The PDK used here is ASAP7 with modified .lib files: the timing, capacitance and power values were changed, while the .lef, .gds and wire RC files are unchanged. All results below are for the modified .lib, and differ from what the original PDK gives.

## src/rtl/pe_cfg_pkg.sv

```systemverilog
// Shared definitions for the PE ID configuration engine: stream kind encodings,
// controller states and small arithmetic helpers used at elaboration/compare time.
package pe_cfg_pkg;

  localparam int CW = 8;

  typedef enum logic [2:0] {
    KIND_FY  = 3'd0,
    KIND_FX  = 3'd1,
    KIND_IY  = 3'd2,
    KIND_IX  = 3'd3,
    KIND_PSY = 3'd4,
    KIND_PSX = 3'd5,
    KIND_OPY = 3'd6,
    KIND_OPX = 3'd7
  } cfg_kind_e;

  typedef enum logic [2:0] {
    ST_IDLE  = 3'd0,
    ST_CHECK = 3'd1,
    ST_EMIT  = 3'd2,
    ST_FIN   = 3'd3,
    ST_ERR   = 3'd4
  } state_e;

  function automatic logic [31:0] ones_of(input int w);
    return (32'd1 << w) - 32'd1;
  endfunction

  // Exact quotient n/d found by search; zero when d does not divide n.
  function automatic logic [CW-1:0] exact_quot(input int n, input logic [CW-1:0] d);
    logic [CW-1:0] q_v;
    q_v = '0;
    for (int q = 1; q <= 64; q++) begin
      if ((32'(d) * 32'(q)) == 32'(n)) begin
        q_v = CW'(q);
      end else begin
        q_v = q_v;
      end
    end
    return q_v;
  endfunction

endpackage

```

## src/rtl/pe_id_calc.sv

```systemverilog
// Combinational ID value and address for one configuration word, derived from
// the kind, the row/column walk counters and the latched mapping parameters.
module pe_id_calc
  import pe_cfg_pkg::*;
#(
  parameter int ARRAY_H = 6,
  parameter int ARRAY_W = 8,
  parameter int XID_W   = 5,
  parameter int YID_W   = 3,
  parameter int ADDR_W  = 6,
  parameter int DATA_W  = 5
) (
  input  cfg_kind_e          kind,
  input  logic [CW-1:0]      row,
  input  logic [CW-1:0]      col,
  input  logic [CW-1:0]      ro,
  input  logic [CW-1:0]      yq,
  input  logic [CW-1:0]      lm,
  input  logic [CW-1:0]      lq,
  input  logic [CW-1:0]      kk,
  input  logic [CW-1:0]      g,
  input  logic [CW-1:0]      l_len,
  input  logic               linear,
  input  logic [2:0]         r,
  input  logic [2:0]         t,
  input  logic [1:0]         kernel_h,
  output logic [ADDR_W-1:0]  addr,
  output logic [DATA_W-1:0]  data
);

  logic [2:0]  kind_bits_s;
  logic [31:0] ones_x_s;
  logic [31:0] ones_y_s;
  logic        in_t_s;
  logic        ps_row_s;
  logic        op_row_s;
  logic [31:0] val_s;
  logic [31:0] val_m_s;
  logic [31:0] addr_s;

  assign kind_bits_s = kind;
  assign ones_x_s    = ones_of(XID_W);
  assign ones_y_s    = ones_of(YID_W);

  // Field value selection per kind; odd kinds are X fields, even kinds Y fields.
  always_comb begin
    in_t_s   = (col < {5'd0, t});
    ps_row_s = linear ? (row == 8'd0) : (lm == 8'd0);
    op_row_s = linear ? (row == 8'(ARRAY_H - 1)) : (lm == (l_len - 8'd1));
    val_s    = 32'd0;
    case (kind)
      KIND_FY:  val_s = linear ? 32'(row) : 32'(yq);
      KIND_FX:  val_s = linear ? (in_t_s ? 32'(col) : ones_x_s)
                               : (32'(ro) + (32'(g) * 32'(kernel_h)));
      KIND_IY:  val_s = linear ? 32'(row) : ((r > 3'd1) ? 32'(yq) : 32'd0);
      KIND_IX:  val_s = linear ? (in_t_s ? 32'd0 : ones_x_s) : (32'(ro) + 32'(kk));
      KIND_PSY: val_s = ps_row_s ? (linear ? 32'd0 : 32'(lq)) : ones_y_s;
      KIND_PSX: val_s = (ps_row_s && (in_t_s || !linear)) ? 32'(col) : ones_x_s;
      KIND_OPY: val_s = op_row_s ? (linear ? 32'd0 : 32'(lq)) : ones_y_s;
      KIND_OPX: val_s = (op_row_s && (in_t_s || !linear)) ? 32'(col) : ones_x_s;
      default:  val_s = 32'd0;
    endcase
    val_m_s = kind_bits_s[0] ? (val_s & ones_x_s) : (val_s & ones_y_s);
    addr_s  = kind_bits_s[0] ? ((32'(row) * 32'(ARRAY_W)) + 32'(col)) : 32'(row);
  end

  assign data = val_m_s[DATA_W-1:0];
  assign addr = addr_s[ADDR_W-1:0];

endmodule

```

## src/rtl/pe_id_config_engine.sv

```systemverilog
// Streams per-PE X/Y ID configuration words for a PE array and publishes the
// partial-sum chain mask once a run completes.
module pe_id_config_engine
  import pe_cfg_pkg::*;
#(
  parameter int ARRAY_H = 6,
  parameter int ARRAY_W = 8,
  parameter int XID_W   = 5,
  parameter int YID_W   = 3,
  localparam int ADDR_W = $clog2(ARRAY_H * ARRAY_W),
  localparam int DATA_W = (XID_W > YID_W) ? XID_W : YID_W
) (
  input  logic                clk,
  input  logic                rst_n,
  input  logic                start,
  input  logic                abort,
  input  logic                linear,
  input  logic [2:0]          e,
  input  logic [2:0]          r,
  input  logic [2:0]          t_h,
  input  logic [2:0]          t,
  input  logic [1:0]          kernel_h,
  output logic                cfg_valid,
  input  logic                cfg_ready,
  output logic [2:0]          cfg_kind,
  output logic [ADDR_W-1:0]   cfg_addr,
  output logic [DATA_W-1:0]   cfg_data,
  output logic                busy,
  output logic                done,
  output logic                err,
  output logic [ARRAY_H-2:0]  ln_chain
);

  state_e              state_r;
  logic                cfg_valid_r;
  cfg_kind_e           cfg_kind_r;
  logic [ADDR_W-1:0]   cfg_addr_r;
  logic [DATA_W-1:0]   cfg_data_r;
  logic                busy_r;
  logic                done_r;
  logic                err_r;
  logic [ARRAY_H-2:0]  ln_chain_r;

  logic                linear_r;
  logic [2:0]          e_r;
  logic [2:0]          r_r;
  logic [2:0]          t_h_r;
  logic [2:0]          t_r;
  logic [1:0]          kh_r;

  // Walk counters point at the word to be loaded next into the output registers.
  cfg_kind_e           kind_r, kind_n;
  logic [CW-1:0]       row_r, row_n, col_r, col_n;
  logic [CW-1:0]       ro_r, ro_n, yq_r, yq_n, lm_r, lm_n, lq_r, lq_n;
  logic [CW-1:0]       kk_r, kk_n, g_r, g_n;
  logic                ex_r, ex_n;

  logic [CW-1:0]       e8_s;
  logic [CW-1:0]       rt_s;
  logic [CW-1:0]       rb_s;
  logic [CW-1:0]       l_s;
  logic                bad_s;
  logic                start_acc_s;
  logic                load_s;
  logic [ADDR_W-1:0]   calc_addr_s;
  logic [DATA_W-1:0]   calc_data_s;
  logic [ARRAY_H-2:0]  ln_next_s;
  logic [CW-1:0]       lmod_s;

  assign e8_s        = {5'd0, e_r};
  assign rt_s        = {5'd0, r_r} * {5'd0, t_h_r};
  assign rb_s        = exact_quot(ARRAY_H, rt_s);
  assign l_s         = exact_quot(ARRAY_H, {5'd0, t_h_r});
  assign bad_s       = (e_r == 3'd0) || (kh_r == 2'd0) || (rt_s == 8'd0) || (rb_s == 8'd0) ||
                       (linear_r && ({5'd0, t_r} > 8'(ARRAY_W)));
  assign start_acc_s = (state_r == ST_IDLE) && start;
  assign load_s      = ((state_r == ST_CHECK) && !abort && !bad_s) ||
                       ((state_r == ST_EMIT) && !abort && cfg_valid_r && cfg_ready && !ex_r);

  pe_id_calc #(
    .ARRAY_H (ARRAY_H),
    .ARRAY_W (ARRAY_W),
    .XID_W   (XID_W),
    .YID_W   (YID_W),
    .ADDR_W  (ADDR_W),
    .DATA_W  (DATA_W)
  ) u_calc (
    .kind     (kind_r),
    .row      (row_r),
    .col      (col_r),
    .ro       (ro_r),
    .yq       (yq_r),
    .lm       (lm_r),
    .lq       (lq_r),
    .kk       (kk_r),
    .g        (g_r),
    .l_len    (l_s),
    .linear   (linear_r),
    .r        (r_r),
    .t        (t_r),
    .kernel_h (kh_r),
    .addr     (calc_addr_s),
    .data     (calc_data_s)
  );

  // Next walk position; the mod/div terms ride along as wrapping counters.
  always_comb begin
    kind_n = kind_r;
    row_n  = row_r;
    col_n  = col_r;
    ro_n   = ro_r;
    yq_n   = yq_r;
    lm_n   = lm_r;
    lq_n   = lq_r;
    kk_n   = kk_r;
    g_n    = g_r;
    ex_n   = ex_r;
    if (kind_r[0] && (col_r != 8'(ARRAY_W - 1))) begin
      col_n = col_r + 8'd1;
      if (kk_r == (e8_s - 8'd1)) begin
        kk_n = 8'd0;
        g_n  = g_r + 8'd1;
      end else begin
        kk_n = kk_r + 8'd1;
      end
    end else begin
      col_n = 8'd0;
      kk_n  = 8'd0;
      g_n   = 8'd0;
      if (row_r != 8'(ARRAY_H - 1)) begin
        row_n = row_r + 8'd1;
        if (ro_r == (rb_s - 8'd1)) begin
          ro_n = 8'd0;
          yq_n = yq_r + 8'd1;
        end else begin
          ro_n = ro_r + 8'd1;
        end
        if (lm_r == (l_s - 8'd1)) begin
          lm_n = 8'd0;
          lq_n = lq_r + 8'd1;
        end else begin
          lm_n = lm_r + 8'd1;
        end
      end else begin
        row_n = 8'd0;
        ro_n  = 8'd0;
        yq_n  = 8'd0;
        lm_n  = 8'd0;
        lq_n  = 8'd0;
        if (kind_r == KIND_OPX) begin
          ex_n = 1'b1;
        end else begin
          kind_n = cfg_kind_e'(kind_r + 3'd1);
        end
      end
    end
  end

  // Chain mask: a link is broken at the last row of each group of L rows.
  always_comb begin
    ln_next_s = '0;
    lmod_s    = 8'd0;
    for (int i = 0; i < ARRAY_H - 1; i++) begin
      ln_next_s[i] = linear_r || (lmod_s != (l_s - 8'd1));
      lmod_s       = (lmod_s == (l_s - 8'd1)) ? 8'd0 : (lmod_s + 8'd1);
    end
  end

  // Walk counters: cleared on an accepted start, stepped on every word load.
  always_ff @(posedge clk or negedge rst_n) begin
    if (!rst_n) begin
      kind_r <= KIND_FY;
      row_r  <= 8'd0;
      col_r  <= 8'd0;
      ro_r   <= 8'd0;
      yq_r   <= 8'd0;
      lm_r   <= 8'd0;
      lq_r   <= 8'd0;
      kk_r   <= 8'd0;
      g_r    <= 8'd0;
      ex_r   <= 1'b0;
    end else if (start_acc_s) begin
      kind_r <= KIND_FY;
      row_r  <= 8'd0;
      col_r  <= 8'd0;
      ro_r   <= 8'd0;
      yq_r   <= 8'd0;
      lm_r   <= 8'd0;
      lq_r   <= 8'd0;
      kk_r   <= 8'd0;
      g_r    <= 8'd0;
      ex_r   <= 1'b0;
    end else if (load_s) begin
      kind_r <= kind_n;
      row_r  <= row_n;
      col_r  <= col_n;
      ro_r   <= ro_n;
      yq_r   <= yq_n;
      lm_r   <= lm_n;
      lq_r   <= lq_n;
      kk_r   <= kk_n;
      g_r    <= g_n;
      ex_r   <= ex_n;
    end
  end

  // Run controller with registered stream and status outputs.
  always_ff @(posedge clk or negedge rst_n) begin
    if (!rst_n) begin
      state_r     <= ST_IDLE;
      cfg_valid_r <= 1'b0;
      cfg_kind_r  <= KIND_FY;
      cfg_addr_r  <= '0;
      cfg_data_r  <= '0;
      busy_r      <= 1'b0;
      done_r      <= 1'b0;
      err_r       <= 1'b0;
      ln_chain_r  <= '1;
      linear_r    <= 1'b0;
      e_r         <= 3'd0;
      r_r         <= 3'd0;
      t_h_r       <= 3'd0;
      t_r         <= 3'd0;
      kh_r        <= 2'd0;
    end else begin
      done_r <= 1'b0;
      if (load_s) begin
        cfg_kind_r <= kind_r;
        cfg_addr_r <= calc_addr_s;
        cfg_data_r <= calc_data_s;
      end
      case (state_r)
        ST_IDLE: begin
          if (start) begin
            linear_r <= linear;
            e_r      <= e;
            r_r      <= r;
            t_h_r    <= t_h;
            t_r      <= t;
            kh_r     <= kernel_h;
            err_r    <= 1'b0;
            busy_r   <= 1'b1;
            state_r  <= ST_CHECK;
          end
        end
        ST_CHECK: begin
          if (abort) begin
            busy_r  <= 1'b0;
            state_r <= ST_IDLE;
          end else if (bad_s) begin
            err_r   <= 1'b1;
            busy_r  <= 1'b0;
            state_r <= ST_ERR;
          end else begin
            cfg_valid_r <= 1'b1;
            state_r     <= ST_EMIT;
          end
        end
        ST_EMIT: begin
          // Abort takes priority over a handshake in the same cycle.
          if (abort) begin
            cfg_valid_r <= 1'b0;
            busy_r      <= 1'b0;
            state_r     <= ST_IDLE;
          end else if (cfg_valid_r && cfg_ready && ex_r) begin
            cfg_valid_r <= 1'b0;
            done_r      <= 1'b1;
            ln_chain_r  <= ln_next_s;
            state_r     <= ST_FIN;
          end
        end
        ST_FIN: begin
          busy_r  <= 1'b0;
          state_r <= ST_IDLE;
        end
        ST_ERR: begin
          state_r <= ST_IDLE;
        end
        default: begin
          cfg_valid_r <= 1'b0;
          busy_r      <= 1'b0;
          state_r     <= ST_IDLE;
        end
      endcase
    end
  end

  assign cfg_valid = cfg_valid_r;
  assign cfg_kind  = cfg_kind_r;
  assign cfg_addr  = cfg_addr_r;
  assign cfg_data  = cfg_data_r;
  assign busy      = busy_r;
  assign done      = done_r;
  assign err       = err_r;
  assign ln_chain  = ln_chain_r;

endmodule

```

## config.mk

```make
export PLATFORM = asap7
export DESIGN_NAME = pe_id_config_engine
export DESIGN_NICKNAME = d
export VERILOG_FILES = /design/src/rtl/pe_cfg_pkg.sv /design/src/rtl/pe_id_calc.sv /design/src/rtl/pe_id_config_engine.sv
export SDC_FILE = /design/constraint.sdc
export NUM_CORES = 1
export LEC_CHECK = 0
export ABC_AREA = 1
export BUFFER_PORTS_ARGS = -buffer_cell BUFx2_ASAP7_75t_R
export CORE_MARGIN = 1
export CORE_UTILIZATION = 67
export CORNER = TC
export CTS_CLUSTER_SIZE = 25
export DETAILED_ROUTE_END_ITERATION = 16
export MAX_ROUTING_LAYER = M5
export PLACE_DENSITY = 0.85
export SETUP_SLACK_MARGIN = 10.0
export SLEW_MARGIN = 20
export SYNTH_ARGS = -nofsm -noshare
export SYNTH_HDL_FRONTEND = slang
export SYNTH_SLANG_ARGS = --single-unit
export TC_NLDM_LIB_FILES = /design/modified/asap7sc7p5t_AO_RVT_TT_nldm_211120.lib /design/modified/asap7sc7p5t_INVBUF_RVT_TT_nldm_220122.lib /design/modified/asap7sc7p5t_OA_RVT_TT_nldm_211120.lib /design/modified/asap7sc7p5t_SIMPLE_RVT_TT_nldm_211120.lib /design/modified/asap7sc7p5t_SEQ_RVT_TT_nldm_220123.lib
```

## constraint.sdc

```tcl
# times in ps, capacitances in fF
create_clock -name clk -period 1970 [get_ports clk]
set_input_delay 394 -clock clk [delete_from_list [all_inputs] [get_ports clk]]
set_output_delay 394 -clock clk [all_outputs]
set_load 1 [all_outputs]
```

## asap7_excerpts/config.mk

```make
# Some lines of asap7/config.mk
# A value set with ?= is a default, which the design's own settings replace.
export DONT_USE_CELLS          = *x1p*_ASAP7* *xp*_ASAP7*
export DONT_USE_CELLS          += SDF* ICG*
export IO_PLACER_H             ?= M4
export IO_PLACER_V             ?= M5
export PLACE_DENSITY ?= 0.60
export MIN_ROUTING_LAYER       ?= M2
export MIN_CLK_ROUTING_LAYER   ?= M4
export MAX_ROUTING_LAYER       ?= M7
```

## asap7_excerpts/tech.lef

```lef
# Some lines of asap7/lef/asap7_tech_1x_201209.lef
LAYER M2
  TYPE ROUTING ;
  DIRECTION HORIZONTAL ;
  WIDTH 0.018 ;
  PITCH 0.045 0.036 ;
END M2
LAYER M3
  TYPE ROUTING ;
  DIRECTION VERTICAL ;
  PITCH 0.036 ;
  WIDTH 0.018 ;
END M3
LAYER M4
  TYPE ROUTING ;
  DIRECTION HORIZONTAL ;
  PITCH 0.048 ;
  WIDTH 0.024 ;
END M4
LAYER M5
  TYPE ROUTING ;
  DIRECTION VERTICAL ;
  PITCH 0.048 ;
  WIDTH 0.024 ;
END M5
LAYER M6
  TYPE ROUTING ;
  DIRECTION HORIZONTAL ;
  PITCH 0.064 ;
  WIDTH 0.032 ;
END M6
LAYER M7
  TYPE ROUTING ;
  DIRECTION VERTICAL ;
  PITCH 0.064 ;
  WIDTH 0.032 ;
  TYPE ROUTING ;
  DIRECTION VERTICAL ;
END M7
# Some lines of asap7/lef/asap7sc7p5t_28_R_1x_220121a.lef
SITE asap7sc7p5t
  CLASS CORE ;
  SIZE 0.054 BY 0.270 ;
END asap7sc7p5t
```

## asap7_excerpts/setRC.tcl

```tcl
# Some lines of asap7/setRC.tcl
# kohm/um and fF/um, for estimates until the routed wires are extracted.
set_layer_rc -layer M2 -resistance 4.62311E-02 -capacitance 1.84542E-01
set_layer_rc -layer M3 -resistance 3.63251E-02 -capacitance 1.53955E-01
set_layer_rc -layer M4 -resistance 2.03083E-02 -capacitance 1.89434E-01
set_layer_rc -layer M5 -resistance 1.93005E-02 -capacitance 1.71593E-01
set_layer_rc -layer M6 -resistance 1.18619E-02 -capacitance 1.76146E-01
set_layer_rc -layer M7 -resistance 1.25311E-02 -capacitance 1.47030E-01
set_wire_rc -signal -resistance 3.23151E-02 -capacitance 1.73323E-01
set_wire_rc -clock -resistance 5.13971E-02 -capacitance 1.44549E-01
```

## asap7_excerpts/modified/cells.lib

```liberty
/* modified .lib (not the original values) */
/* An excerpt, not the whole library; the values are the modified ones that the flow read. Cells:
   for some kinds of gate, the type with the most total area after synthesis of run 1. It also
   covers part of the worst setup path after layout of run 1. Some of that path's arcs have their
   delay table, with only the index points near the path's slews and loads. Where several tables fit
   an arc's edges, the slowest sets its delay; tables that set no delay on this path are left out.
   The other tables are samples, cut to their first index points. Units and nominal conditions, the
   same in each file, are given once. Other cells, attributes and tables are omitted. */
/* /design/modified/asap7sc7p5t_AO_RVT_TT_nldm_211120.lib (modified) */
library (asap7sc7p5t_AO_RVT_TT_nldm_211120) {
  delay_model : table_lookup;
  capacitive_load_unit (1,ff);
  leakage_power_unit : "1pW";
  time_unit : "1ps";
  voltage_unit : "1V";
  input_threshold_pct_fall : 50;
  input_threshold_pct_rise : 50;
  nom_voltage : 0.7;
  output_threshold_pct_fall : 50;
  output_threshold_pct_rise : 50;
  slew_lower_threshold_pct_fall : 10;
  slew_lower_threshold_pct_rise : 10;
  slew_upper_threshold_pct_fall : 90;
  slew_upper_threshold_pct_rise : 90;
  lu_table_template (delay_template_7x7_x1) {
    variable_1 : input_net_transition;
    variable_2 : total_output_net_capacitance;
  }
  power_lut_template (power_template_7x7_x1) {
    variable_1 : input_transition_time;
    variable_2 : total_output_net_capacitance;
  }
  cell (AOI21x1_ASAP7_75t_R) {
    area : 0.11664;
    leakage_power () {
      value : 109.185;
    }
    pin (Y) {
      direction : output;
      function : "(!A1 * !B) + (!A2 * !B)";
      timing () {
        related_pin : "A2";
        timing_sense : negative_unate;
        timing_type : combinational;
        cell_fall (delay_template_7x7_x1) {
          index_1 ("40, 80, 160, 320");
          index_2 ("0.36, 0.72, 1.44");
          values ( \
            "12.1387, 13.742, 16.6116", \
            "15.4858, 17.5924, 21.3744", \
            "19.4582, 22.3555, 27.5251", \
            "24.153, 28.0819, 35.0677" \
          );
        }
      }
      internal_power () {
        related_pin : "B";
        when : "(!A1 * !A2)";
        rise_power (power_template_7x7_x1) {
          index_1 ("5, 10, 20");
          index_2 ("0.36, 0.72, 1.44");
          values ( \
            "0.147121, 0.14941, 0.152204", \
            "0.143789, 0.146636, 0.149212", \
            "0.143637, 0.143602, 0.144495" \
          );
        }
      }
    }
    pin (A1) {
      direction : input;
      capacitance : 1.11252;
      rise_capacitance : 1.09883;
      fall_capacitance : 1.11252;
    }
    pin (A2) {
      direction : input;
      capacitance : 0.963289;
      rise_capacitance : 0.963289;
      fall_capacitance : 0.962465;
    }
    pin (B) {
      direction : input;
      capacitance : 1.13437;
      rise_capacitance : 1.13437;
      fall_capacitance : 1.1324;
    }
  }
}
/* /design/modified/asap7sc7p5t_INVBUF_RVT_TT_nldm_220122.lib (modified) */
library (asap7sc7p5t_INVBUF_RVT_TT_nldm_211120) {
  lu_table_template (delay_template_7x7_x1) {
    variable_1 : input_net_transition;
    variable_2 : total_output_net_capacitance;
  }
  cell (BUFx2_ASAP7_75t_R) {
    area : 0.0729;
    leakage_power () {
      value : 99.591;
    }
    pin (Y) {
      direction : output;
      function : "A";
    }
    pin (A) {
      direction : input;
      capacitance : 0.395366;
      rise_capacitance : 0.395366;
      fall_capacitance : 0.39533;
    }
  }
  cell (BUFx3_ASAP7_75t_R) {
    area : 0.08748;
    pin (Y) {
      direction : output;
      function : "A";
      timing () {
        related_pin : "A";
        timing_sense : positive_unate;
        timing_type : combinational;
        cell_rise (delay_template_7x7_x1) {
          index_1 ("5, 10, 20");
          index_2 ("5.76, 11.52, 23.04");
          values ( \
            "25.9179, 35.2114, 53.351", \
            "27.9917, 37.2958, 55.4224", \
            "31.814, 41.0182, 59.1514" \
          );
        }
      }
    }
    pin (A) {
      direction : input;
      capacitance : 0.465897;
      rise_capacitance : 0.465897;
      fall_capacitance : 0.465879;
    }
  }
  cell (INVx1_ASAP7_75t_R) {
    area : 0.04374;
    leakage_power () {
      value : 48.6009;
    }
    pin (Y) {
      direction : output;
      function : "!A";
    }
    pin (A) {
      direction : input;
      capacitance : 0.526939;
      rise_capacitance : 0.526939;
      fall_capacitance : 0.5267;
    }
  }
  cell (INVx2_ASAP7_75t_R) {
    area : 0.05832;
    pin (Y) {
      direction : output;
      function : "!A";
      timing () {
        related_pin : "A";
        timing_sense : negative_unate;
        timing_type : combinational;
        cell_rise (delay_template_7x7_x1) {
          index_1 ("40, 80, 160, 320");
          index_2 ("11.52, 23.04, 46.08");
          values ( \
            "49.5003, 77.7241, 134.475", \
            "67.3363, 96.8476, 153.583", \
            "92.6024, 132.135, 192.18", \
            "127.357, 181.89, 262.033" \
          );
        }
      }
    }
    pin (A) {
      direction : input;
      capacitance : 1.01389;
      rise_capacitance : 1.01389;
      fall_capacitance : 1.01287;
    }
  }
}
/* /design/modified/asap7sc7p5t_OA_RVT_TT_nldm_211120.lib (modified) */
library (asap7sc7p5t_OA_RVT_TT_nldm_211120) {
  lu_table_template (delay_template_7x7_x1) {
    variable_1 : input_net_transition;
    variable_2 : total_output_net_capacitance;
  }
  cell (OAI21x1_ASAP7_75t_R) {
    area : 0.11664;
    leakage_power () {
      value : 138.684;
    }
    pin (Y) {
      direction : output;
      function : "(!A1 * !A2) + (!B)";
      timing () {
        related_pin : "B";
        timing_sense : negative_unate;
        timing_type : combinational;
        when : "(!A1 * A2)";
        cell_rise (delay_template_7x7_x1) {
          index_1 ("20, 40, 80");
          index_2 ("0.72, 1.44");
          values ( \
            "12.4749, 15.2229", \
            "16.5945, 20.5095", \
            "22.1961, 27.6377" \
          );
        }
      }
    }
    pin (A1) {
      direction : input;
      capacitance : 0.94554;
      rise_capacitance : 0.94554;
      fall_capacitance : 0.932493;
    }
    pin (A2) {
      direction : input;
      capacitance : 0.809622;
      rise_capacitance : 0.809622;
      fall_capacitance : 0.809559;
    }
    pin (B) {
      direction : input;
      capacitance : 1.06309;
      rise_capacitance : 1.06127;
      fall_capacitance : 1.06309;
    }
  }
}
/* /design/modified/asap7sc7p5t_SIMPLE_RVT_TT_nldm_211120.lib (modified) */
library (asap7sc7p5t_SIMPLE_RVT_TT_nldm_211120) {
  lu_table_template (delay_template_7x7_x1) {
    variable_1 : input_net_transition;
    variable_2 : total_output_net_capacitance;
  }
  power_lut_template (power_template_7x7_x1) {
    variable_1 : input_transition_time;
    variable_2 : total_output_net_capacitance;
  }
  cell (AND2x2_ASAP7_75t_R) {
    area : 0.08748;
    leakage_power () {
      value : 154.28;
    }
    pin (Y) {
      direction : output;
      function : "(A * B)";
      timing () {
        related_pin : "B";
        timing_sense : positive_unate;
        timing_type : combinational;
        cell_fall (delay_template_7x7_x1) {
          index_1 ("20, 40, 80");
          index_2 ("1.44, 2.88");
          values ( \
            "27.0535, 30.4849", \
            "34.2242, 37.7747", \
            "44.3241, 48.1066" \
          );
        }
      }
    }
    pin (A) {
      direction : input;
      capacitance : 0.401161;
      rise_capacitance : 0.401161;
      fall_capacitance : 0.390185;
    }
    pin (B) {
      direction : input;
      capacitance : 0.436847;
      rise_capacitance : 0.436601;
      fall_capacitance : 0.436847;
    }
  }
  cell (FAx1_ASAP7_75t_R) {
    area : 0.20412;
    leakage_power () {
      value : 123.07;
    }
    pin (CON) {
      direction : output;
      function : "(!A * !B) + (!A * !CI) + (!B * !CI)";
      timing () {
        related_pin : "A";
        timing_sense : negative_unate;
        timing_type : combinational;
        when : "(B * !CI)";
        cell_rise (delay_template_7x7_x1) {
          index_1 ("10, 20, 40, 80");
          index_2 ("0.72, 1.44");
          values ( \
            "35.7811, 45.5627", \
            "40.7041, 50.4735", \
            "49.496, 59.6554", \
            "62.1744, 74.5081" \
          );
        }
      }
    }
    pin (SN) {
      direction : output;
      function : "(A * B * !CI) + (A * !B * CI) + (!A * B * CI) + (!A * !B * !CI)";
    }
    pin (A) {
      direction : input;
      capacitance : 1.66253;
      rise_capacitance : 1.65919;
      fall_capacitance : 1.66253;
    }
    pin (B) {
      direction : input;
      capacitance : 1.81701;
      rise_capacitance : 1.81623;
      fall_capacitance : 1.81701;
    }
    pin (CI) {
      direction : input;
      capacitance : 1.35996;
      rise_capacitance : 1.35799;
      fall_capacitance : 1.35996;
    }
  }
  cell (NAND2x1_ASAP7_75t_R) {
    area : 0.08748;
    leakage_power () {
      value : 52.0042;
    }
    pin (Y) {
      direction : output;
      function : "(!A) + (!B)";
      timing () {
        related_pin : "B";
        timing_sense : negative_unate;
        timing_type : combinational;
        cell_fall (delay_template_7x7_x1) {
          index_1 ("160, 320");
          index_2 ("0.72, 1.44");
          values ( \
            "24.8586, 34.3406", \
            "27.8676, 40.9598" \
          );
        }
      }
      internal_power () {
        related_pin : "B";
        rise_power (power_template_7x7_x1) {
          index_1 ("5, 10");
          index_2 ("0.72, 1.44");
          values ( \
            "0.174506, 0.181447", \
            "0.16764, 0.173079" \
          );
        }
      }
    }
    pin (A) {
      direction : input;
      capacitance : 0.871361;
      rise_capacitance : 0.871361;
      fall_capacitance : 0.839494;
    }
    pin (B) {
      direction : input;
      capacitance : 0.871491;
      rise_capacitance : 0.870182;
      fall_capacitance : 0.871491;
    }
  }
  cell (NOR2x1_ASAP7_75t_R) {
    area : 0.08748;
    leakage_power () {
      value : 88.6278;
    }
    pin (Y) {
      direction : output;
      function : "(!A * !B)";
      timing () {
        related_pin : "B";
        timing_sense : negative_unate;
        timing_type : combinational;
        cell_rise (delay_template_7x7_x1) {
          index_1 ("40, 80, 160");
          index_2 ("1.44, 2.88");
          values ( \
            "34.4995, 47.0844", \
            "44.545, 61.3484", \
            "57.2597, 80.127" \
          );
        }
      }
    }
    pin (A) {
      direction : input;
      capacitance : 0.971319;
      rise_capacitance : 0.934831;
      fall_capacitance : 0.971319;
    }
    pin (B) {
      direction : input;
      capacitance : 0.986665;
      rise_capacitance : 0.986665;
      fall_capacitance : 0.984269;
    }
  }
  cell (OR3x1_ASAP7_75t_R) {
    area : 0.08748;
    leakage_power () {
      value : 58.284;
    }
    pin (Y) {
      direction : output;
      function : "(A) + (B) + (C)";
      timing () {
        related_pin : "A";
        timing_sense : positive_unate;
        timing_type : combinational;
        cell_rise (delay_template_7x7_x1) {
          index_1 ("5, 10");
          index_2 ("0.72, 1.44");
          values ( \
            "22.751, 27.9841", \
            "25.6165, 30.8397" \
          );
        }
      }
    }
    pin (A) {
      direction : input;
      capacitance : 0.579679;
      rise_capacitance : 0.579679;
      fall_capacitance : 0.577624;
    }
    pin (B) {
      direction : input;
      capacitance : 0.542001;
      rise_capacitance : 0.530908;
      fall_capacitance : 0.542001;
    }
    pin (C) {
      direction : input;
      capacitance : 0.542281;
      rise_capacitance : 0.530154;
      fall_capacitance : 0.542281;
    }
  }
  cell (TIEHIx1_ASAP7_75t_R) {
    area : 0.04374;
    leakage_power () {
      value : 0.710235;
    }
    pin (H) {
      direction : output;
      function : "1";
    }
  }
  cell (XOR2x2_ASAP7_75t_R) {
    area : 0.16038;
    leakage_power () {
      value : 241.688;
    }
    pin (Y) {
      direction : output;
      function : "(A * !B) + (!A * B)";
      timing () {
        related_pin : "A";
        timing_sense : positive_unate;
        timing_type : combinational;
        when : "!B";
        cell_rise (delay_template_7x7_x1) {
          index_1 ("5, 10");
          index_2 ("1.44, 2.88, 5.76");
          values ( \
            "29.1166, 34.0547, 42.5177", \
            "30.6414, 35.5761, 44.0389" \
          );
        }
      }
    }
    pin (A) {
      direction : input;
      capacitance : 0.884004;
      rise_capacitance : 0.805581;
      fall_capacitance : 0.884004;
    }
    pin (B) {
      direction : input;
      capacitance : 0.93315;
      rise_capacitance : 0.93315;
      fall_capacitance : 0.925764;
    }
  }
}
/* /design/modified/asap7sc7p5t_SEQ_RVT_TT_nldm_220123.lib (modified) */
library (asap7sc7p5t_SEQ_RVT_TT_nldm_220123) {
  lu_table_template (delay_template_7x7) {
    variable_1 : input_net_transition;
    variable_2 : total_output_net_capacitance;
  }
  power_lut_template (passive_power_template_7x1) {
    variable_1 : input_transition_time;
  }
  cell (DFFASRHQNx1_ASAP7_75t_R) {
    area : 0.37908;
    leakage_power () {
      value : 178.904;
    }
    pin (QN) {
      direction : output;
      function : "IQN";
      timing () {
        related_pin : "CLK";
        timing_sense : non_unate;
        timing_type : rising_edge;
        cell_fall (delay_template_7x7) {
          index_1 ("20, 40");
          index_2 ("5.76, 11.52");
          values ( \
            "136.323, 170.701", \
            "145.341, 179.743" \
          );
        }
      }
    }
    pin (CLK) {
      direction : input;
      capacitance : 0.347174;
      rise_capacitance : 0.347174;
      fall_capacitance : 0.345822;
      internal_power () {
        when : "(!D * !RESETN * !SETN * !QN)";
        rise_power (passive_power_template_7x1) {
          index_1 ("5, 10, 20");
          values ( \
            "0.253663, 0.250903, 0.246267" \
          );
        }
      }
    }
    pin (D) {
      direction : input;
      capacitance : 0.421259;
      rise_capacitance : 0.421259;
      fall_capacitance : 0.419066;
    }
    pin (RESETN) {
      direction : input;
      capacitance : 0.554842;
      rise_capacitance : 0.554842;
      fall_capacitance : 0.552993;
    }
    pin (SETN) {
      direction : input;
      capacitance : 0.809588;
      rise_capacitance : 0.80793;
      fall_capacitance : 0.809588;
    }
    ff (IQN,IQNN) {
      clear : "!SETN";
      clocked_on : "CLK";
      next_state : "!D";
      preset : "!RESETN";
    }
  }
}
```

The following results are with the modified .lib, not the original.
* The excerpt's cells in the synthesized netlist of run 1 *
cells by type
  library cell      count  total area (um^2)
  DFFASRHQNx1       98     37.150
  AOI21x1           78     9.098
  NAND2x1           88     7.698
  AND2x2            81     7.086
  INVx1             136    5.949
  XOR2x2            36     5.774
  NOR2x1            49     4.287
  OAI21x1           34     3.966
  BUFx2             34     2.479
  FAx1              9      1.837
  OR3x1             8      0.700
  BUFx3             6      0.525
  INVx2             6      0.350
  TIEHIx1           1      0.044
  other types (22)  242    24.786
  all cells         906    111.727

* Cell delays on the worst setup path of the routed design of run 1 *
With extracted wires. A load is pins plus wire; the timer also models wire resistance, so a delay can differ from the table's value at that load.

launch
  kind = flip-flop to flip-flop
  clock arrival at the launching flip-flop = 75.8 ps

arc by arc
  library cell  timing arc  transitions   input wire delay (ps)  input slew (ps)  fanout  load (fF)  arc delay (ps)  output arrival (ps)
  DFFASRHQNx1   CLK to QN   rise to fall  0.0                    31.0             9       8.50       157.3           233.1
  NOR2x1        B to Y      fall to rise  0.9                    122.7            1       1.87       57.2            291.1
  FAx1          B to CON    rise to fall  0.1                    74.0             2       1.77       70.8            362.0
  FAx1          CON to SN   fall to rise  0.0                    79.0             2       1.24       58.0            420.1
  INVx1         A to Y      rise to fall  0.1                    97.2             3       2.66       42.5            462.6
  NAND3x1       C to Y      fall to rise  0.1                    49.6             3       2.43       48.1            510.9
  INVx1         A to Y      rise to fall  0.1                    54.4             1       1.70       26.7            537.7
  FAx1          A to CON    fall to rise  0.1                    30.4             1       0.58       43.3            581.0
  FAx1          CON to SN   rise to fall  0.0                    69.0             1       0.70       37.6            618.7
  INVx1         A to Y      fall to rise  0.1                    48.7             2       2.10       32.5            651.3
  AOI21x1       B to Y      rise to fall  0.1                    38.5             4       3.78       25.0            676.3
  AND2x2        B to Y      fall to fall  0.3                    34.8             2       1.76       33.1            709.7
  AOI21x1       A2 to Y     fall to rise  0.1                    12.9             4       3.88       24.3            734.1
  AOI21x1       A1 to Y     rise to fall  0.3                    40.7             3       2.33       22.7            757.2
  AOI21x1       A2 to Y     fall to rise  0.1                    26.1             1       0.49       14.0            771.3
  BUFx3         A to Y      rise to rise  0.0                    14.4             27      19.99      46.3            817.6
  AOI21x1       A2 to Y     rise to fall  7.1                    84.3             1       0.54       16.8            841.5
  BUFx3         A to Y      fall to fall  0.0                    21.1             48      43.71      71.3            912.8
  INVx2         A to Y      fall to rise  23.4                   153.0            21      20.17      117.4           1053.6
  NAND2x1       B to Y      rise to fall  5.0                    160.3            1       1.22       31.4            1090.0
  OAI21x1       B to Y      fall to rise  0.1                    44.7             1       0.55       16.3            1106.4

end of the path
  data arrival time = 1106.5 ps
  required time = 2013.2 ps
  setup slack = 906.7 ps

The following results are with the modified .lib, not the original.
==> metrics.csv, run 1 <==
metric,value,unit
vias per cell,7.08,
Initial DRC Count,207,
final count of negative-setup-slack endpoints,0,
clk_skew,6.18,ps
H-tree levels,3,
max incr delay on CP,157,ps
Compound-Gate Fraction of Synth Area,24.5,%
cell taking the most area after synthesis,DFFASRHQNx1,
Layout Nets,1045,
crit end category,flop,
Worst-Skew Late Latency,76,ps
crit path cell chain,NOR2x1 -> FAx1 -> INVx1 -> NAND3x1 -> INVx1 -> FAx1 -> INVx1 -> AOI21x1 -> AND2x2 -> AOI21x1 -> AOI21x1 -> AOI21x1 -> BUFx3 -> AOI21x1 -> BUFx3 -> INVx2 -> NAND2x1 -> OAI21x1,
DP Area,118,um2
switching power,0.173,mW
die height,14.9,um
vias in the first global route,7073,
Syn Area/Cell,0.123,um2
DRC Markers,0,
Int Pwr,0.158,mW
DP HPWL,1.58,mm
filler instances,922,
Crit Path Category,reg2reg,
clock sinks,98,
Synth top area share,33.3,%
maximum VDD drop,872,uV
RSZ-0062 raised after global routing,false,
Comb pwr share,61.6,%
Hold WC Path Type,reg2reg,
drt pass-1 iters,3,
Tightest Pin Transition,232,ps
Core Region,163,um2
Area growth syn-to-layout,7.86,%
# diodes,0,
max_slew headroom,27.5,%
critical path's most frequent cell,AOI21x1,
port bufs,42,
Critical Path Fanout Max,48,
TNS Setup,0,ps
"Reg clk slew, reported paths",31,ps
Cell variety after synth,36,
setup bufs post-CTS,0,
max-cap viol count,0,
largest net degree at the start of global routing,51,
Critical Path Slowest Stage Cell,DFFASRHQNx1,
share of layout cells above drive strength 1,20.9,%
clock network power share,9.7,%
die area,222,um2
Worst EP arrival,1106,ps
drt total wl,2.06,mm
die width,14.9,um
clock root cell,BUFx4,
CTS tree,built,
PD cells,2750,nW/um2
Num CTS Buffers,9,
total grt overflow,0,
Final min period,1063,ps
Row Count,47,
yosys warns,1,
startpoint types,flop,
fin. max-slew vios,0,
sequential fraction of the synthesis area,33.3,%
Max clock buf depth,2,
fmax,940,MHz
post-route clock period utilization,54.0,%
Crit path max-delay family,buffers and inverters,
Starting Density,68.5,%
Syn Inst Count,906,
Mapped Area,112,um2
post-CTS resize count,0,
status,finished clean,
vias,7899,
Net Sw Frac,52.4,%
flop and latch count out of synthesis,98,
Final GP Congestion,0.608,
Bufs and invs on worst path,6,
worst hold-check slack,84.8,ps
first-pass GRT wire length,3.41,mm
combinational family with the most area after synthesis,simple AND/OR/NAND/NOR gates,
sequential power share,28.7,%
XOR/XNOR Fraction of Synth Area,5.60,%
hold buffer count at CTS,0,
Top Ports,43,
Antenna Violating Nets Remaining,0,
Area contributors post-synth,"DFFASRHQNx1, AOI21x1, AO21x1, NAND2x1, AND2x2",
"Hold Vio Cnt, Final",0,
simple-gate share of the synthesized area,25.6,%
gr usage total,15.0,%
DR WL/cell,1.85,um
Adder-Cell Fraction of Synth Area,1.76,%
final instance area,121,um2
Worst EP required,2013,ps
Pleak,75.1,nW
-- per-layer routing --
metal / wire [um] / global-route usage (%) / up-vias
M1: - / - / 3024
M2: 747 / 28.5 / 4351
M3: 1050 / 23.4 / 489
M4: 230 / 2.07 / 35
M5: 34 / 2.34 / 0
M6: 0 / - / 0
M7: 0 / - / -
-- layout make-up --
type	instances	area [um2]	area share, %
clock buffers	16	2.13	1.77
inverters	142	6.30	5.23
multi-input cells	617	64.1	53.2
flip-flops and latches	98	37.1	30.8
well taps	94	2.74	2.27
tie cells	98	4.29	3.56
repair buffers	50	3.78	3.13
-- synthesized netlist by cell type (all sizes together) --
library cell  number
AND2              81
AND3              69
AND4               8
AND5               3
AO21             101
AO22               1
AO221              2
AO31               1
AO32               1
AOI21             78
AOI211            14
AOI22              3
AOI221             1
BUF               48
DFFASRHQN         98
FA                 9
INV              142
MAJ                1
NAND2             89
NAND3              6
NOR2              51
OA21              14
OA22               1
OAI21             34
OR2                1
OR3                8
OR4                1
TIEHI              1
XNOR2              3
XOR2              36
-- power groups by stage --
stage | Clock [mW] | Combinational, mW | Sequential (mW)
2_1_floorplan | 0 | 0.195 | 0.0812
3_3_place_gp | 0 | 0.200 | 0.0959
3_5_place_dp | 0 | 0.202 | 0.0965
4_1_cts | 0.0324 | 0.203 | 0.0949
5_1_grt | 0.0341 | 0.216 | 0.0967
6_report | 0.0321 | 0.204 | 0.0951
-- flip-flops by register name, indices dropped and copies added (netlist names), 5 cells and up --
name	count
lm_r	8
cfg_addr	6
kk_r	8
row_r	8
lq_r	5
cfg_data	5
ro_r	8
col_r	8
yq_r	5
g_r	5
-- metrics by stage --
stage	util, %	cells	power [mW]	worst slack, ps
2_1_floorplan	-	1003	0.277	1218
3_3_place_gp	72.6	1099	0.296	955
3_5_place_dp	72.6	1099	0.299	931
6_report	73.9	1115	0.331	907
5_1_grt	73.9	1115	0.346	857
4_1_cts	73.9	1115	0.330	928
-- layout by cell type, fill, tap and decap left out, types with 6 or more instances in the layout --
cell and count:
INVx1 136, AO21x1 101, DFFASRHQNx1 98, TIEHIx1 98
NAND2x1 88, AND2x2 81, AOI21x1 78, AND3x1 69
NOR2x1 49, BUFx2 42, XOR2x2 36, OAI21x1 34
OA21x2 14, AOI211x1 14, FAx1 9, BUFx4 9
BUFx3 9, AND4x1 8, OR3x1 8, NAND3x1 6
INVx2 6
-- cells by family after synthesis --
group / Yosys count
other: 1
and+or+nand+nor: 317
adders and majority gates: 10
buffers and inverters: 190
DFF: 98
xor gates and xnor gates: 39
AOI/OAI and AO/OA: 251
-- worst register-to-register path: stages (launching register included) --
cell and delay (ps):
DFFASRHQNx1 157, NOR2x1 58, FAx1 129, INVx1 43
NAND3x1 48, INVx1 27, FAx1 81, INVx1 33
AOI21x1 25, AND2x2 33, AOI21x1 24, AOI21x1 23
AOI21x1 14, BUFx3 46, AOI21x1 24, BUFx3 71
INVx2 141, NAND2x1 36, OAI21x1 16
-- path summary, 6_finish.rpt --
kind                            slack [ps]    from  cells past startpoint     endpoint
worst max-delay path                   907  r_r[2]                     18      ro_r[1]
worst min-delay path                    85    busy                      1         busy
worst max register to register         907  r_r[2]                     18      ro_r[1]
worst min register to register          85    busy                      1         busy
max in group asynchronous             1461   rst_n                      2  ln_chain[3]
min in group asynchronous              308   rst_n                      1       r_r[0]
No activity file was read; power rests on OpenSTA's default activity.
==> run 2, diff against run 1 <==
--- a/config.mk
+++ b/config.mk
@@ -8,12 +8,12 @@
 export ABC_AREA = 1
 export BUFFER_PORTS_ARGS = -buffer_cell BUFx2_ASAP7_75t_R
 export CORE_MARGIN = 1
-export CORE_UTILIZATION = 67
+export CORE_UTILIZATION = 62
 export CORNER = TC
 export CTS_CLUSTER_SIZE = 25
 export DETAILED_ROUTE_END_ITERATION = 16
 export MAX_ROUTING_LAYER = M5
-export PLACE_DENSITY = 0.85
+export PLACE_DENSITY = 0.8
 export SETUP_SLACK_MARGIN = 10.0
 export SLEW_MARGIN = 20
 export SYNTH_ARGS = -nofsm -noshare
==> constraint.sdc (replaced) <==
# times in ps, capacitances in fF
create_clock -name clk -period 1078 [get_ports clk]
set_input_delay 215.6 -clock clk [delete_from_list [all_inputs] [get_ports clk]]
set_output_delay 215.6 -clock clk [all_outputs]
set_load 1 [all_outputs]
The following results are with the modified .lib, not the original.
==> metrics.csv, run 2 (synthesis gave the netlist of run 1 again) <==
metric,value,unit,change
die height,15.4,um,+3.4%
"commonest non-fill, non-tap cells in the layout","INVx1, AO21x1, DFFASRHQNx1, TIEHIx1, NAND2x1",,
Tightest Pin Transition,227,ps,-5.17 ps
maximum VDD drop,1630,uV,+87%
H-tree levels,3,,unchanged
max incr delay on CP,157,ps,about the same
Crit path max-delay family,adder cells,,
DRC Markers,0,,unchanged
clock root cell,BUFx4,,
share of layout cells above drive strength 1,20.9,%,+0.077 points
fin. max-slew vios,0,,unchanged
Antenna Violating Nets Remaining,0,,unchanged
Num CTS Buffers,9,,unchanged
vias in the first global route,7298,,+3.2%
largest net degree at the start of global routing,53,,+3.9%
Worst EP arrival,971,ps,-136 ps
drt pass-1 iters,4,,+1
status,finished clean,,
# diodes,0,,unchanged
PD cells,4970,nW/um2,+81%
Area growth syn-to-layout,7.82,%,about the same
Worst EP required,1128,ps,-885 ps
setup bufs post-CTS,0,,unchanged
Final min period,921,ps,-142 ps
crit path launch,r_r[2],,
RSZ-0062 raised after global routing,false,,
gr usage total,14.0,%,-1.0 points
worst hold endpoint,busy,,
"Hold Vio Cnt, Final",0,,unchanged
Starting Density,63.1,%,-5.4 points
startpoint types,flop,,
Core Region,177,um2,+8.6%
DP Area,119,um2,+0.22%
Worst-Skew Late Latency,77,ps,about the same
clock sinks,98,,unchanged
flop2flop setup slack,157,ps,-750 ps
Critical Path Fanout Max,47,,-2.1%
Layout Nets,1046,,+0.096%
crit path cell chain,NOR2x1 -> FAx1 -> INVx1 -> NAND3x1 -> INVx1 -> FAx1 -> INVx1 -> AOI21x1 -> AND2x2 -> AOI21x1 -> AOI21x1 -> AOI21x1 -> AOI21x1 -> BUFx3 -> AND2x2 -> AOI21x1,,
vias per cell,7.00,,-1.1%
post-route clock period utilization,85.4,%,+31 points
Pleak,75.0,nW,-0.15%
"Reg clk slew, reported paths",31,ps,about the same
RR Endpoint,lq_r[0],,
hold buffer count at CTS,0,,unchanged
vias,7844,,-0.70%
critical path's most frequent cell,AOI21x1,,
Hold WC Path Type,reg2reg,,
CTS tree,built,,
hold depth,1,,unchanged
Critical Path Slowest Stage Cell,DFFASRHQNx1,,
total grt overflow,0,,unchanged
r2r startpoint,r_r[2],,
setup ws final,157,ps,-750 ps
clk_skew,5.48,ps,-0.700 ps
final instance area,120,um2,about the same
DR WL/cell,1.85,um,+0.33%
Crit Path Category,reg2reg,,
Max clock buf depth,2,,unchanged
Row Count,49,,+4.3%
Bufs and invs on worst path,4,,-2
first-pass GRT wire length,3.41,mm,-0.12%
fmax,1090,MHz,+15%
hold path start,busy,,
port bufs,42,,unchanged
die area,238,um2,+7.0%
max-cap viol count,0,,unchanged
drt total wl,2.08,mm,+0.78%
crit end category,flop,,
DP HPWL,1.59,mm,+0.83%
Initial DRC Count,270,,+30%
Final GP Congestion,0.624,,+2.6%
Finished Core Util,68.0,%,-5.9 points
pre-CTS WS,169,ps,-762 ps
post-CTS resize count,0,,unchanged
Top Ports,43,,unchanged
TNS Setup,0,ps,unchanged
cells on worst reg2reg path,16,,-2
"commonest non-fill, non-tap cell in the layout",INVx1,,
die width,15.4,um,+3.4%
final count of negative-setup-slack endpoints,0,,unchanged
max_slew headroom,29.1,%,+1.6 points
-- run 2: changes by cell type in the layout (fill, tap and decap cells not counted), sizes merged --
cell and delta:
BUF -3, INV +4
-- run 2: metal layers --
metal	global-route usage [%]	routed length, um
M7	-	0
M6	-	0
M5	2.83	49
M4	1.65	178
M3	22.4	1050
M2	25.6	799
-- run 2: final cells by class --
type | count | area (um2)
Clock buffer | 12 | 1.52
Clock inverter | 4 | 0.306
Fill cell | 1003 | 56.7
Inverter | 142 | 6.30
Multi-Input combinational cell | 617 | 64.1
Sequential cell | 98 | 37.1
Tap cell | 98 | 2.86
Tie cell | 98 | 4.29
Timing Repair Buffer | 51 | 3.92
-- run 2: worst max path at each step --
stage,to,slack [ps],cells past startpoint
2_1_floorplan,row_r[3],326,18
3_3_place_gp,yq_r[2],188,16
3_5_place_dp,yq_r[3],169,16
4_1_cts,lq_r[0],165,16
5_1_grt,lq_r[3],112,16
6_report,lq_r[0],157,16
-- run 2: power breakdown --
part           switching, mW  internal, mW  total (mW)  leakage [nW]
clock network         0.0311        0.0223      0.0533          1.75
logic                  0.241         0.132       0.373          63.6
registers             0.0444         0.128       0.172          9.62
total                  0.317         0.282       0.599          75.0
-- run 2: metrics by stage --
step | total power, mW | std cells | hold WS, ps
after floorplan | 0.506 | 1003 | 83.0
after global placement | 0.542 | 1104 | 86.1
after detailed placement | 0.547 | 1104 | 87.8
after CTS | 0.599 | 1120 | 86.4
after global routing | 0.628 | 1120 | 90.7
final | 0.599 | 1120 | 85.8
